===== src/rtl/multi_raz_generator.sv =====
// Multi-channel RAZ pulse generator.
// Each channel synchronises its trigger and detects rising edges. An accepted
// edge starts a programmable delay, then a RAZ pulse, then a holdoff. ForceRaz
// overrides every channel. A shared saturating counter records RAZ events.
module multi_raz_generator #(
  parameter int N_CHN   = 4,
  parameter int DELAY_W = 6,
  parameter int WIDTH_W = 8,
  parameter int CNT_W   = 16
) (
  input  logic               Clk,
  input  logic               reset_n,
  input  logic [N_CHN-1:0]   TriggerIn,
  input  logic               ExternalRaz_en,
  input  logic [N_CHN-1:0]   ChannelMask,
  input  logic [DELAY_W-1:0] DelayTime,
  input  logic [WIDTH_W-1:0] RazWidth,
  input  logic [WIDTH_W-1:0] HoldoffTime,
  input  logic               ForceRaz,
  input  logic               CountClear,
  output logic [N_CHN-1:0]   RAZ_CHN,
  output logic [N_CHN-1:0]   Busy,
  output logic [CNT_W-1:0]   RazCount
);

  // One timer serves the delay, pulse and holdoff phases, so it must hold the wider field.
  localparam int CW = (DELAY_W > WIDTH_W) ? DELAY_W : WIDTH_W;
  localparam logic [CW-1:0]      TIMER_ONE = {{(CW-1){1'b0}}, 1'b1};
  localparam logic [CNT_W-1:0]   CNT_ONE   = {{(CNT_W-1){1'b0}}, 1'b1};
  localparam logic [WIDTH_W-1:0] WIDTH_ONE = {{(WIDTH_W-1){1'b0}}, 1'b1};

  typedef enum logic [1:0] {
    IDLE    = 2'd0,
    DELAY   = 2'd1,
    PULSE   = 2'd2,
    HOLDOFF = 2'd3
  } razStateT;

  // A zero pulse width still produces a one-cycle pulse.
  function automatic logic [WIDTH_W-1:0] minOneWidth(input logic [WIDTH_W-1:0] w);
    return (w == '0) ? WIDTH_ONE : w;
  endfunction

  logic [N_CHN-1:0]   syncMeta;
  logic [N_CHN-1:0]   syncLevel;
  logic [N_CHN-1:0]   prevLevel;
  logic [N_CHN-1:0]   trigEdge;
  razStateT           stateReg  [N_CHN];
  razStateT           stateNext [N_CHN];
  logic [CW-1:0]      timerReg  [N_CHN];
  logic [CW-1:0]      timerNext [N_CHN];
  logic [WIDTH_W-1:0] widthReg  [N_CHN];
  logic [WIDTH_W-1:0] widthNext [N_CHN];
  logic [WIDTH_W-1:0] holdReg   [N_CHN];
  logic [WIDTH_W-1:0] holdNext  [N_CHN];
  logic [N_CHN-1:0]   razNext;
  logic [N_CHN-1:0]   busyNext;
  logic [N_CHN-1:0]   pulseEnter;
  logic [CNT_W-1:0]   countNext;

  assign trigEdge = syncLevel & ~prevLevel;

  // Two-flop synchroniser plus edge-detect history; resets high so a held trigger gives no edge.
  always_ff @(posedge Clk or negedge reset_n) begin
    if (!reset_n) begin
      syncMeta  <= '1;
      syncLevel <= '1;
      prevLevel <= '1;
    end else begin
      syncMeta  <= TriggerIn;
      syncLevel <= syncMeta;
      prevLevel <= syncLevel;
    end
  end

  // Per-channel sequencing: accept edge, count delay, pulse, holdoff; ForceRaz aborts all.
  always_comb begin
    stateNext  = stateReg;
    timerNext  = timerReg;
    widthNext  = widthReg;
    holdNext   = holdReg;
    razNext    = '0;
    busyNext   = '0;
    pulseEnter = '0;
    for (int i = 0; i < N_CHN; i++) begin
      if (ForceRaz) begin
        stateNext[i] = IDLE;
        timerNext[i] = '0;
      end else begin
        case (stateReg[i])
          IDLE: begin
            if (trigEdge[i] && ExternalRaz_en && ChannelMask[i]) begin
              widthNext[i] = minOneWidth(RazWidth);
              holdNext[i]  = HoldoffTime;
              if (DelayTime == '0) begin
                stateNext[i] = PULSE;
                timerNext[i] = CW'(minOneWidth(RazWidth)) - TIMER_ONE;
              end else begin
                stateNext[i] = DELAY;
                timerNext[i] = CW'(DelayTime) - TIMER_ONE;
              end
            end else begin
              stateNext[i] = IDLE;
            end
          end
          DELAY: begin
            if (timerReg[i] == '0) begin
              stateNext[i] = PULSE;
              timerNext[i] = CW'(widthReg[i]) - TIMER_ONE;
            end else begin
              timerNext[i] = timerReg[i] - TIMER_ONE;
            end
          end
          PULSE: begin
            if (timerReg[i] == '0) begin
              if (holdReg[i] == '0) begin
                stateNext[i] = IDLE;
              end else begin
                stateNext[i] = HOLDOFF;
                timerNext[i] = CW'(holdReg[i]) - TIMER_ONE;
              end
            end else begin
              timerNext[i] = timerReg[i] - TIMER_ONE;
            end
          end
          HOLDOFF: begin
            if (timerReg[i] == '0) begin
              stateNext[i] = IDLE;
            end else begin
              timerNext[i] = timerReg[i] - TIMER_ONE;
            end
          end
          default: begin
            stateNext[i] = IDLE;
            timerNext[i] = '0;
          end
        endcase
      end
      razNext[i]    = (stateNext[i] == PULSE);
      busyNext[i]   = (stateNext[i] != IDLE);
      pulseEnter[i] = (stateNext[i] == PULSE) && (stateReg[i] != PULSE);
    end
  end

  // Shared event counter: clear wins, simultaneous entries count once, saturates at all ones.
  always_comb begin
    countNext = RazCount;
    if (CountClear) begin
      countNext = '0;
    end else if ((|pulseEnter) && (RazCount != '1)) begin
      countNext = RazCount + CNT_ONE;
    end else begin
      countNext = RazCount;
    end
  end

  // Channel state registers.
  always_ff @(posedge Clk or negedge reset_n) begin
    if (!reset_n) begin
      for (int i = 0; i < N_CHN; i++) begin
        stateReg[i] <= IDLE;
        timerReg[i] <= '0;
        widthReg[i] <= '0;
        holdReg[i]  <= '0;
      end
    end else begin
      for (int i = 0; i < N_CHN; i++) begin
        stateReg[i] <= stateNext[i];
        timerReg[i] <= timerNext[i];
        widthReg[i] <= widthNext[i];
        holdReg[i]  <= holdNext[i];
      end
    end
  end

  // Registered outputs, decoded from the next state so they line up with the state registers.
  always_ff @(posedge Clk or negedge reset_n) begin
    if (!reset_n) begin
      RAZ_CHN  <= '0;
      Busy     <= '0;
      RazCount <= '0;
    end else begin
      RAZ_CHN  <= ForceRaz ? '1 : razNext;
      Busy     <= busyNext;
      RazCount <= countNext;
    end
  end

endmodule


===== config.mk =====
export PLATFORM = ihp-sg13g2
export DESIGN_NAME = multi_raz_generator
export DESIGN_NICKNAME = d
export VERILOG_FILES = /design/src/rtl/multi_raz_generator.sv
export SDC_FILE = /design/constraint.sdc
export NUM_CORES = 1
export LEC_CHECK = 0
export BUFFER_PORTS_ARGS = -buffer_cell sg13g2_buf_2
export CORE_AREA = 22 22 184 187
export CTS_BUF_LIST = sg13g2_buf_4 sg13g2_buf_8
export CTS_CLUSTER_DIAMETER = 120
export CTS_CLUSTER_SIZE = 4
export DETAILED_ROUTE_END_ITERATION = 7
export DIE_AREA = 0 0 206 209
export PLACE_DENSITY_LB_ADDON = 0.15
export RECOVER_POWER = 100
export SYNTH_ARGS = -nofsm -noshare
export SYNTH_HDL_FRONTEND = slang
export SYNTH_SLANG_ARGS = --single-unit

===== constraint.sdc =====
create_clock -name Clk -period 1.9 [get_ports Clk]
set_clock_uncertainty 0.05 [all_clocks]
set_input_delay 0 -clock Clk [delete_from_list [all_inputs] [get_ports Clk]]
set_output_delay 0 -clock Clk [all_outputs]
set_load 0.005 [all_outputs]

==> results.txt, run 1 <==
----------------------------------------------------
[Floorplanning]
  Chip Width ... 206 µm
  Area of the core ... 26300 µm²
  Die footprint ... 43100 µm²
  Row count ... 43
  Die Height ... 209 µm
  Number of top-level pins ... 59
  TAP cells ... 0
  Initial Utilization ... 0.607

[Clocking]
  Number of resized instances in the post-cts repair step ... 0
  Number of setup buffers added after CTS ... 0
  Sink Count ... 140
  Clock latency on the worst-skew pair ... 0.31 ns
  Worst-path clk slew ... 0.03 ns
  Number of hold-repair buffers added at the cts stage ... 21
  Max H-tree Level ... 5
  TritonCTS clock tree ... done
  Number of buffers on the longest clock path ... 3
  Number of buffers created by CTS ... 49
  Root buffer cell ... sg13g2_buf_8

[Place]
  Port Buf Inserts ... 58
  DP HPWL ... 25800 µm
  Final RePlAce weighted congestion ... 0.531

[Finish]
  Number of inserted diodes ... 0
  NumNets Final ... 1176
  Proportion of layout cells with a drive suffix above 1 ... 0.0817
  Area delta synth->final ... 10.7%
  Filler cell count in the final layout ... 1337
  Storage cell area ... 6860 µm²
  Total area of multi-input combinational cells ... 7760 µm²

[Worst setup path]
  Largest stage delay on the critical path ... 0.25 ns
  Crit-path leading delay family ... simple AND/OR/NAND/NOR gates
  Maximum fanout along the worst path ... 8
  Critical path data required time ... 2.04 ns
  Cell Chain, Critical Path ... nor2_1 -> and4_1 -> a22oi_1 -> and4_1 -> buf_1 -> nor4_1 -> mux2_1
  Crit start category ... flop
  Slowest cell on the critical path ... sg13g2_and4_1
  Top cell by count, worst path ... sg13g2_and4_1
  Worst path depth ... 7
  Worst Reg2Reg Path Length in Cells ... 7
  CP Capture Type ... flop
  Buffers & Inverters on Critical Path ... 1
  Worst Path Arrival ... 1.90 ns
  Start-to-end type of the worst setup path ... reg2reg

[Synthesis]
  Count of cell types in the netlist ... 37
  Share of the synthesized area in the top cell type ... 0.430
  Commonest cells in the synthesized netlist ... 140 x sg13g2_dfrbpq_1, 97 x sg13g2_o21ai_1, 72 x sg13g2_nor2_1
  Most used flip-flop cell after synthesis ... sg13g2_dfrbpq_1
  Synth top area cells ... sg13g2_dfrbpq_1 43%, sg13g2_mux2_1 6.9%, sg13g2_o21ai_1 5.5%
  Most common cell in the netlist ... sg13g2_dfrbpq_1
  Synth Cell Area ... 16000 µm²
  Post-synthesis net count ... 1041
  Yosys warning total ... 1
  Instance count of the mapped netlist ... 1006
  Portion of the post-synthesis area used by sequential elements ... 0.430
  Synth Area per Inst ... 15.9 µm²
  Flip-flop and latch count after synthesis ... 140
  Area leader, netlist ... sg13g2_dfrbpq_1

[Power and ir drop]
  Flop pwr share ... 0.483
  Share of total power in combinational logic ... 0.263
  Cell internal power dissipation ... 8.13 mW
  Power per cell area ... 643 nW/µm²
  Clk pwr share ... 0.255
  Leakage power ... 634 nW
  Switching power of the nets ... 3.23 mW
  Switching Fraction ... 0.284
  Worst ir drop on vdd ... 21.8 mV

[Timing]
  Highest achievable clock rate ... 0.568 GHz
  Fin Setup TNS ... 0 ns
  Final worst-path cycle share ... 0.926
  Final period demand of the worst path ... 1.76 ns
  Setup repair after global routing missed its margin ... no
  Final count of negative-setup-slack endpoints ... 0
  Final hold violation count ... 0
  Pin slew with the least headroom to its limit ... 0.489 ns
  Max-slew violation count ... 0
  Fin Hold WS ... 0.0555 ns
  Max_slew headroom ... 0.805
  Max-fanout violation count ... 1

[Route]
  WL final ... 34300 µm
  Count of unresolved DRC violations after routing ... 0
  Number of DRC markers in iteration 0 ... 563
  Routed wire length per instance ... 29.8 µm
  Post-route antenna net violation count ... 0
  Post-detailed-route via-to-cell ratio ... 6.94
  Via count ... 7985
  First-pass DRT Iterations ... 4

[Global routing]
  Number of antenna violations at the first check in global routing ... 0
  First-pass GRT wire length ... 52800 µm
  Vias in the first global route ... 7960
  Pin count of the biggest net entering global routing ... 17
  Total overflow reported by the global router ... 0
  Overall Global Routing Usage ... 0.105

[Min path]
  Path class of the lowest-slack min-delay path ... in2reg
  WHS Path Cells ... 4

[Run]
  Number of maximum-capacitance violations ... 0

[Outcome]
  Failing checks ... fanout limit
  Status ... complete, but fails checks

----------------------------------------------------
-- final timing paths --
| kind | start | end | slack, ns |
|---|---|---|---|
| max | stateReg[4]$_DFF_PN0_ | RazCount[3]$_DFFE_PN0P_ | 0.14 |
| min reg2reg | syncMeta[0]$_DFF_PN1_ | syncLevel[0]$_DFF_PN1_ | 0.14 |
| max in group asynchronous | reset_n | timerReg[16]$_DFFE_PN0P_ | 1.09 |
| min in group asynchronous | reset_n | RazCount[7]$_DFFE_PN0P_ | 0.11 |
| max reg2reg | stateReg[4]$_DFF_PN0_ | RazCount[3]$_DFFE_PN0P_ | 0.14 |
| min | ExternalRaz_en | RAZ_CHN[3]$_DFF_PN0_ | 0.06 |
-- cell families (layout without fill, tap and decap cells) --
| kind of cell | Yosys count | after routing | synth area share |
|---|---|---|---|
| compound gates | 234 | 234 | 0.151 |
| xor+xnor | 46 | 46 | 0.0418 |
| buf+inv | 148 | 293 | 0.0810 |
| flops | 140 | 140 | 0.430 |
| mux | 61 | 61 | 0.0693 |
| simple gates | 377 | 377 | 0.227 |
-- stage by stage --
stage / area (µm²) / instances / power, mW / utilization / setup slack (ns)
finish: 17700 / 1151 / 11.4 / 0.672 / 0.140
global placement: 16200 / 1069 / 8.39 / 0.617 / 0.213
global route: 17700 / 1151 / 11.9 / 0.672 / 0.0355
floorplan: 16000 / 1006 / 7.83 / - / 0.419
CTS: 17800 / 1151 / 11.3 / 0.677 / 0.221
detailed placement: 16200 / 1069 / 8.39 / 0.617 / 0.185
-- power groups by stage --
stage	combinational, mW	sequential (mW)	clock [mW]
after floorplan	2.58	5.25	0
after global placement	2.90	5.49	0
after detailed placement	2.89	5.51	0
after CTS	2.94	5.48	2.90
after global routing	3.26	5.55	3.05
final	2.98	5.49	2.90
-- metal layers --
metal   wire [µm]  track usage  part of all wire
Metal2      16800        0.249              0.49
Metal3      15800        0.176              0.46
Metal4       1670      0.00465             0.049
Metal5         35            0            0.0010
-- layout make-up --
| class | count | share of cell area |
|---|---|---|
| clock buffer | 49 | 0.0654 |
| inverter | 49 | 0.0151 |
| timing repair buffer | 183 | 0.0891 |
| clock inverter | 12 | 0.00369 |
| sequential | 140 | 0.388 |
| multi-input combinational | 718 | 0.439 |
-- sequential cells by signal, indices dropped and copies added (netlist names) --
signal / flops
Busy: 4
RAZ_CHN: 4
RazCount: 16
holdReg: 32
prevLevel: 4
stateReg: 8
syncLevel: 4
syncMeta: 4
timerReg: 32
widthReg: 32
-- worst register-to-register path, stage delays in order, from the launching register on --
cell and delay, ns:
sg13g2_dfrbpq_1 0.24, sg13g2_nor2_1 0.13, sg13g2_and4_1 0.25, sg13g2_a22oi_1 0.17
sg13g2_and4_1 0.21, sg13g2_buf_1 0.19, sg13g2_nor4_1 0.21, sg13g2_mux2_1 0.20
-- cells in the final DEF, fill, tap and decap left out, drive strengths merged, types with 9 or more instances in the layout --
cell type    count
a21o            17
a21oi           66
a221oi          34
a22oi           20
and2            20
and3             9
buf            211
dfrbpq         140
dlygate4sd3     21
inv             61
mux2            61
nand2           57
nand3           23
nand4           10
nor2            75
nor2b           32
nor3            55
nor4            35
o21ai           97
or2             15
or3             12
or4             15
xnor2           31
xor2            15
(Power assumes the default switching activity.)
==> run 2: changes to the inputs <==
- GPL_TIMING_DRIVEN: not set -> 0
==> run 2 against run 1 <==
Effect of this change: the flow still finishes with violations (fanout limit); non-clock buffer count rose by 60; sequential share of layout area shrank 1.8 points; clock-buffer cell count unchanged; total power up 3.6%; combinational power up 20%; flip-flop and latch count stayed put; global-route usage up 0.87 points; sequential power down 3%; hold slack worse by 0.018 ns; worst setup slack worse by 0.059 ns; critical endpoint is now timerReg[17]$_DFFE_PN0P_; largest power group unchanged; highest routed layer unchanged.
==> results.txt, run 2 (synthesized netlist as in run 1, its figures left out) <==
----------------------------------------------------
[Finish]
  Number of cells in the finished layout apart from fillers ... 1211
  Registers with the most flip-flops ... holdReg (32), timerReg (32), widthReg (32)
  Most common cell after layout, fill and taps aside ... sg13g2_buf_1
  Proportion of layout cells with a drive suffix above 1 ... 0.120
  Final Instance Area ... 18600 µm²
  Filler cell count in the final layout ... 1286
  Area delta synth->final ... 16.2%
  Number of inserted diodes ... 0
  Fraction of the core area covered by cells at the end of the flow ... 0.706
  Storage cell area ... 6860 µm²
  NumNets Final ... 1236
  Total area of multi-input combinational cells ... 7840 µm²
  Commonest cells after routing, fill and taps aside ... 150 x sg13g2_buf_1, 140 x sg13g2_dfrbpq_1, 97 x sg13g2_o21ai_1

[Route]
  Sum of Metal4 wire segment lengths after detailed routing ... 1920 µm
  Routed length on Metal3 ... 17500 µm
  Routed wire length per instance ... 30.8 µm
  Count of unresolved DRC violations after routing ... 0
  WL final ... 37300 µm
  Number of DRC markers in iteration 0 ... 626
  Post-detailed-route via-to-cell ratio ... 6.90
  Routed length on Metal2 ... 17700 µm
  Via count ... 8354
  Post-route antenna net violation count ... 0
  First-pass DRT Iterations ... 7

[Worst setup path]
  Crit start category ... flop
  Launching point of the worst reg2reg path ... holdReg[16]$_DFFE_PN0P_
  Reg-to-reg setup timing slack ... 0.08 ns
  CP Capture Type ... flop
  Critical path data required time ... 2.03 ns
  Worst Path Arrival ... 1.95 ns
  Maximum fanout along the worst path ... 8
  Start-to-end type of the worst setup path ... reg2reg
  Worst Reg2Reg Path Length in Cells ... 10
  Endpoint of the worst register-to-register path ... timerReg[17]$_DFFE_PN0P_

[Power and ir drop]
  Switching Fraction ... 0.284
  Clk pwr share ... 0.246
  Cell internal power dissipation ... 8.44 mW
  Share of total power in combinational logic ... 0.303
  Overall power of the completed layout ... 11.8 mW
  Worst ir drop on vdd ... 6.86 mV
  Leakage power ... 597 nW
  Power per cell area ... 635 nW/µm²
  Switching power of the nets ... 3.34 mW
  Flop pwr share ... 0.451

[Timing]
  Max-slew violation count ... 0
  Minimum setup slack in the final design ... 0.0808 ns
  Final hold violation count ... 0
  Fin Setup TNS ... 0 ns
  Highest achievable clock rate ... 0.550 GHz
  Fin Hold WS ... 0.0371 ns
  Final count of negative-setup-slack endpoints ... 0
  Max-fanout violation count ... 1
  Pin slew with the least headroom to its limit ... 0.656 ns
  Final worst-path cycle share ... 0.957
  Max_slew headroom ... 0.738
  Final period demand of the worst path ... 1.82 ns

[Outcome]
  Status ... complete, but fails checks
  Failing checks ... fanout limit

[Floorplanning]
  Area of the core ... 26300 µm²
  Chip Width ... 206 µm
  Die Height ... 209 µm
  Number of top-level pins ... 59
  Initial Utilization ... 0.607
  Row count ... 43
  Die footprint ... 43100 µm²
  TAP cells ... 0

[Place]
  Post-placement cell area ... 16900 µm²
  Final RePlAce weighted congestion ... 0.517
  Post-place setup slack ... -0.282 ns
  Port Buf Inserts ... 48
  Number of placed cells counting well taps ... 1121
  DP HPWL ... 27900 µm

[Min path]
  Path class of the lowest-slack min-delay path ... in2reg
  Sink of the worst hold path ... holdReg[8]$_DFFE_PN0P_
  WHS Path Cells ... 4
  Launch point of the worst hold path ... ChannelMask[2]

[Clocking]
  Number of buffers created by CTS ... 49
  Worst-path clk slew ... 0.02 ns
  Clock latency on the worst-skew pair ... 0.31 ns
  TritonCTS clock tree ... done
  Sink Count ... 140
  Max H-tree Level ... 5
  Root buffer cell ... sg13g2_buf_8
  Number of buffers on the longest clock path ... 3

[Global routing]
  Total overflow reported by the global router ... 0
  Number of antenna violations at the first check in global routing ... 0
  First-pass GRT wire length ... 56600 µm
  Pin count of the biggest net entering global routing ... 17
  Overall Global Routing Usage ... 0.114
  Vias in the first global route ... 8226

[Run]
  Number of maximum-capacitance violations ... 0

----------------------------------------------------
-- run 2: timing repair --
item / 4_1_cts / 5_1_grt
endpoints found under the setup margin: 13 / 17
hold buffers: 22 / 0
pin swaps: 2 / 6
hold endpoints to repair: 57 / 0
setup buffers: 2 / 6
gates resized for setup: 8 / 7
-- run 2: how the worst max path moves through the flow --
stage | start | to | slack, ns | depth (start not counted)
after global placement | reset_n | Busy[1]$_DFF_PN0_ | -0.12 | 1
after floorplan | timerReg[19]$_DFFE_PN0P_ | RazCount[10]$_DFFE_PN0P_ | 0.42 | 10
after detailed placement | DelayTime[1] | RazCount[10]$_DFFE_PN0P_ | -0.28 | 12
after global routing | stateReg[1]$_DFF_PN0_ | RazCount[3]$_DFFE_PN0P_ | -0.01 | 12
after CTS | stateReg[3]$_DFF_PN0_ | RazCount[10]$_DFFE_PN0P_ | 0.006 | 14
final | holdReg[16]$_DFFE_PN0P_ | timerReg[17]$_DFFE_PN0P_ | 0.08 | 10
-- run 2: cell type report --
class	count	share of cell area
timing repair buffer	145	0.0728
clock buffer	49	0.0623
sequential	140	0.370
inverter	49	0.0144
buffer	98	0.0546
multi-input combinational	718	0.423
clock inverter	12	0.00352
-- run 2: power groups by stage --
stage | Combinational [mW] | Clock (mW) | Sequential, mW
after floorplan | 2.58 | 0 | 5.25
final | 3.57 | 2.90 | 5.32
after global placement | 3.26 | 0 | 5.34
after CTS | 3.48 | 2.90 | 5.31
after global routing | 3.88 | 3.04 | 5.36
after detailed placement | 3.39 | 0 | 5.34
-- run 2: worst max-delay path, stage by stage, from the launching register on --
cell and delay [ns]:
sg13g2_dfrbpq_1 0.16, sg13g2_buf_2 0.12, sg13g2_nor4_1 0.36, sg13g2_nand2_1 0.17
sg13g2_a221oi_1 0.21, sg13g2_buf_2 0.14, sg13g2_buf_8 0.08, sg13g2_buf_1 0.17
sg13g2_a221oi_1 0.07, sg13g2_a22oi_1 0.11, sg13g2_nor2_1 0.06
-- run 2: layer usage --
layer / share of wire / up-vias / GRT usage
Metal4: 0.051 / 12 / 0.00212
Metal1: - / 4076 / -
Metal2: 0.48 / 3916 / 0.268
Metal5: 0.0031 / - / 0
Metal3: 0.47 / 350 / 0.193
==> run 3: changes to the inputs <==
- CORE_AREA: 22 22 184 187 -> 22 22 192 195
- DIE_AREA: 0 0 206 209 -> 0 0 214 217
- clock period: 1.9 -> 1.6 ns (I/O delays scaled with it)
==> run 3 against run 2 <==
Effect of this change: the flow finishes with violations (fanout limit, setup timing); via count up 1.9%; first-iteration DRC count up 2.4%; non-clock buffer count up 36; fmax up 10%; core utilization down 4.1 points; sequential share of layout area down 1.2 points; total power up 22%; die area up 7.9%; clock power up 19%; largest power group unchanged.
==> results.txt, run 3 (synthesized netlist as in run 1, its figures left out) <==
----------------------------------------------------
[Route]
  Routed length on Metal3 ... 17800 µm
  Via count ... 8510
  Sum of Metal4 wire segment lengths after detailed routing ... 2290 µm
  Post-route antenna net violation count ... 0
  Number of DRC markers in iteration 0 ... 641
  First-pass DRT Iterations ... 5
  Routed length on Metal2 ... 18300 µm
  Post-detailed-route via-to-cell ratio ... 6.82
  WL final ... 38600 µm
  Count of unresolved DRC violations after routing ... 0
  Routed wire length per instance ... 30.9 µm

[Power and ir drop]
  Leakage power ... 732 nW
  Overall power of the completed layout ... 14.4 mW
  Power per cell area ... 749 nW/µm²
  Worst ir drop on vdd ... 14.9 mV

[Worst setup path]
  Crit-path leading delay family ... simple AND/OR/NAND/NOR gates
  Cell Chain, Critical Path ... buf_8 -> nor4_2 -> and2_1 -> buf_8 -> a22oi_1 -> and4_1 -> buf_8 -> buf_16 -> buf_16 -> buf_1 -> nor3_2 -> mux2_1
  Worst Reg2Reg Path Length in Cells ... 12
  Maximum fanout along the worst path ... 6
  Endpoint of the worst register-to-register path ... RazCount[2]$_DFFE_PN0P_
  Critical Path Source ... timerReg[8]$_DFFE_PN0P_
  Critical Path Sink ... RazCount[2]$_DFFE_PN0P_
  Slowest cell on the critical path ... sg13g2_dfrbpq_2
  Largest stage delay on the critical path ... 0.18 ns
  Buffers & Inverters on Critical Path ... 6
  Worst path depth ... 12
  CP Capture Type ... flop
  Critical path data required time ... 1.73 ns
  Reg-to-reg setup timing slack ... -0.05 ns
  Launching point of the worst reg2reg path ... timerReg[8]$_DFFE_PN0P_
  Crit start category ... flop
  Worst Path Arrival ... 1.78 ns
  Top cell by count, worst path ... sg13g2_buf_8
  Start-to-end type of the worst setup path ... reg2reg

[Outcome]
  Status ... complete, but fails checks
  Failing checks ... fanout limit, setup timing

[Timing]
  Max_slew headroom ... 0.778
  Setup repair after global routing missed its margin ... yes
  Final hold violation count ... 0
  Fin Hold WS ... 0.0497 ns
  Final worst-path cycle share ... 1.03
  Pin slew with the least headroom to its limit ... 0.556 ns
  Minimum setup slack in the final design ... -0.0493 ns
  Final period demand of the worst path ... 1.65 ns
  Highest achievable clock rate ... 0.606 GHz
  Max-fanout violation count ... 1
  Max-slew violation count ... 0
  Final count of negative-setup-slack endpoints ... 10

[Finish]
  Area delta synth->final ... 20.3%
  Most common cell after layout, fill and taps aside ... sg13g2_buf_1
  Number of inserted diodes ... 0
  NumNets Final ... 1272
  Proportion of layout cells with a drive suffix above 1 ... 0.170
  Commonest cells after routing, fill and taps aside ... 146 x sg13g2_buf_1, 133 x sg13g2_dfrbpq_1, 97 x sg13g2_o21ai_1
  Number of cells in the finished layout apart from fillers ... 1247
  Filler cell count in the final layout ... 1442
  Registers with the most flip-flops ... holdReg (32), timerReg (32), widthReg (32)

[Clocking]
  TritonCTS clock tree ... done
  Sink Count ... 140
  Number of buffers created by CTS ... 49
  Worst-path clk slew ... 0.02 ns
  Clock latency on the worst-skew pair ... 0.31 ns
  Max H-tree Level ... 5
  Number of buffers on the longest clock path ... 3
  Root buffer cell ... sg13g2_buf_8

[Global routing]
  Number of antenna violations at the first check in global routing ... 0
  Vias in the first global route ... 8368
  Total overflow reported by the global router ... 0
  First-pass GRT wire length ... 57700 µm
  Overall Global Routing Usage ... 0.109
  Pin count of the biggest net entering global routing ... 17

[Min path]
  WHS Path Cells ... 6
  Path class of the lowest-slack min-delay path ... in2reg

[Floorplanning]
  Die Height ... 217 µm
  Die footprint ... 46400 µm²
  Area of the core ... 28900 µm²
  Row count ... 45
  Chip Width ... 214 µm
  Initial Utilization ... 0.552
  TAP cells ... 0
  Number of top-level pins ... 59

[Place]
  Port Buf Inserts ... 48
  Number of placed cells counting well taps ... 1122
  Final RePlAce weighted congestion ... 0.511
  DP HPWL ... 27600 µm

[Run]
  Number of maximum-capacitance violations ... 0

----------------------------------------------------
[run 3: tightest hold or removal path: cells and delay by family]
family,cells,cell delay [ns]
AOI/OAI and AO/OA,2,0.11
and+or+nand+nor,3,0.19
buffers and inverters,1,0.06
[run 3: timing repair]
action | CTS | global route
hold buffers | 24 | 0
pin swaps | 26 | 25
resized for setup | 37 | 40
setup buffers | 24 | 27
setup endpoints to repair | 69 | 66
hold endpoints to repair | 56 | 0
[run 3: metal layers]
layer   vias to the layer above  GRT usage  part of all wire
Metal3                      367      0.182              0.46
Metal1                     4138          -                 -
Metal2                     3985      0.255              0.48
Metal5                        -          0            0.0032
Metal4                       20    0.00444             0.059
[run 3: per-stage QoR]
| stage | setup slack, ns | util | TNS [ns] | cell area (µm²) |
|---|---|---|---|---|
| floorplan | 0.119 | - | 0 | 16000 |
| global placement | -0.450 | 0.567 | -57.21 | 16400 |
| detailed placement | -0.550 | 0.584 | -16.44 | 16900 |
| CTS | -0.0819 | 0.654 | -0.303 | 18900 |
| global route | -0.143 | 0.665 | -1.62 | 19200 |
| finish | -0.0493 | 0.665 | -0.299 | 19200 |
[run 3: layout make-up]
class                      instances  area (µm²)  share of cell area
buffer                            88         962              0.0501
clock buffer                      49        1160              0.0602
clock inverter                    12        65.3             0.00340
inverter                          49         270              0.0141
multi-input combinational        718        7980               0.415
sequential                       140        6870               0.358
timing repair buffer             191        1910              0.0992
[run 3: how the worst min path moves through the flow]
stage,from,endpoint
after global placement,TriggerIn[3],syncMeta[3]$_DFF_PN1_
after global routing,ChannelMask[0],stateReg[7]$_DFF_PN0_
after CTS,RazWidth[6],widthReg[14]$_DFFE_PN0P_
after detailed placement,TriggerIn[3],syncMeta[3]$_DFF_PN1_
final,ChannelMask[0],stateReg[7]$_DFF_PN0_
after floorplan,TriggerIn[0],syncMeta[0]$_DFF_PN1_
[run 3: power breakdown]
| part | internal [mW] | switching (mW) |
|---|---|---|
| clock network | 2.26 | 1.18 |
| logic | 2.12 | 2.49 |
| registers | 5.91 | 0.432 |
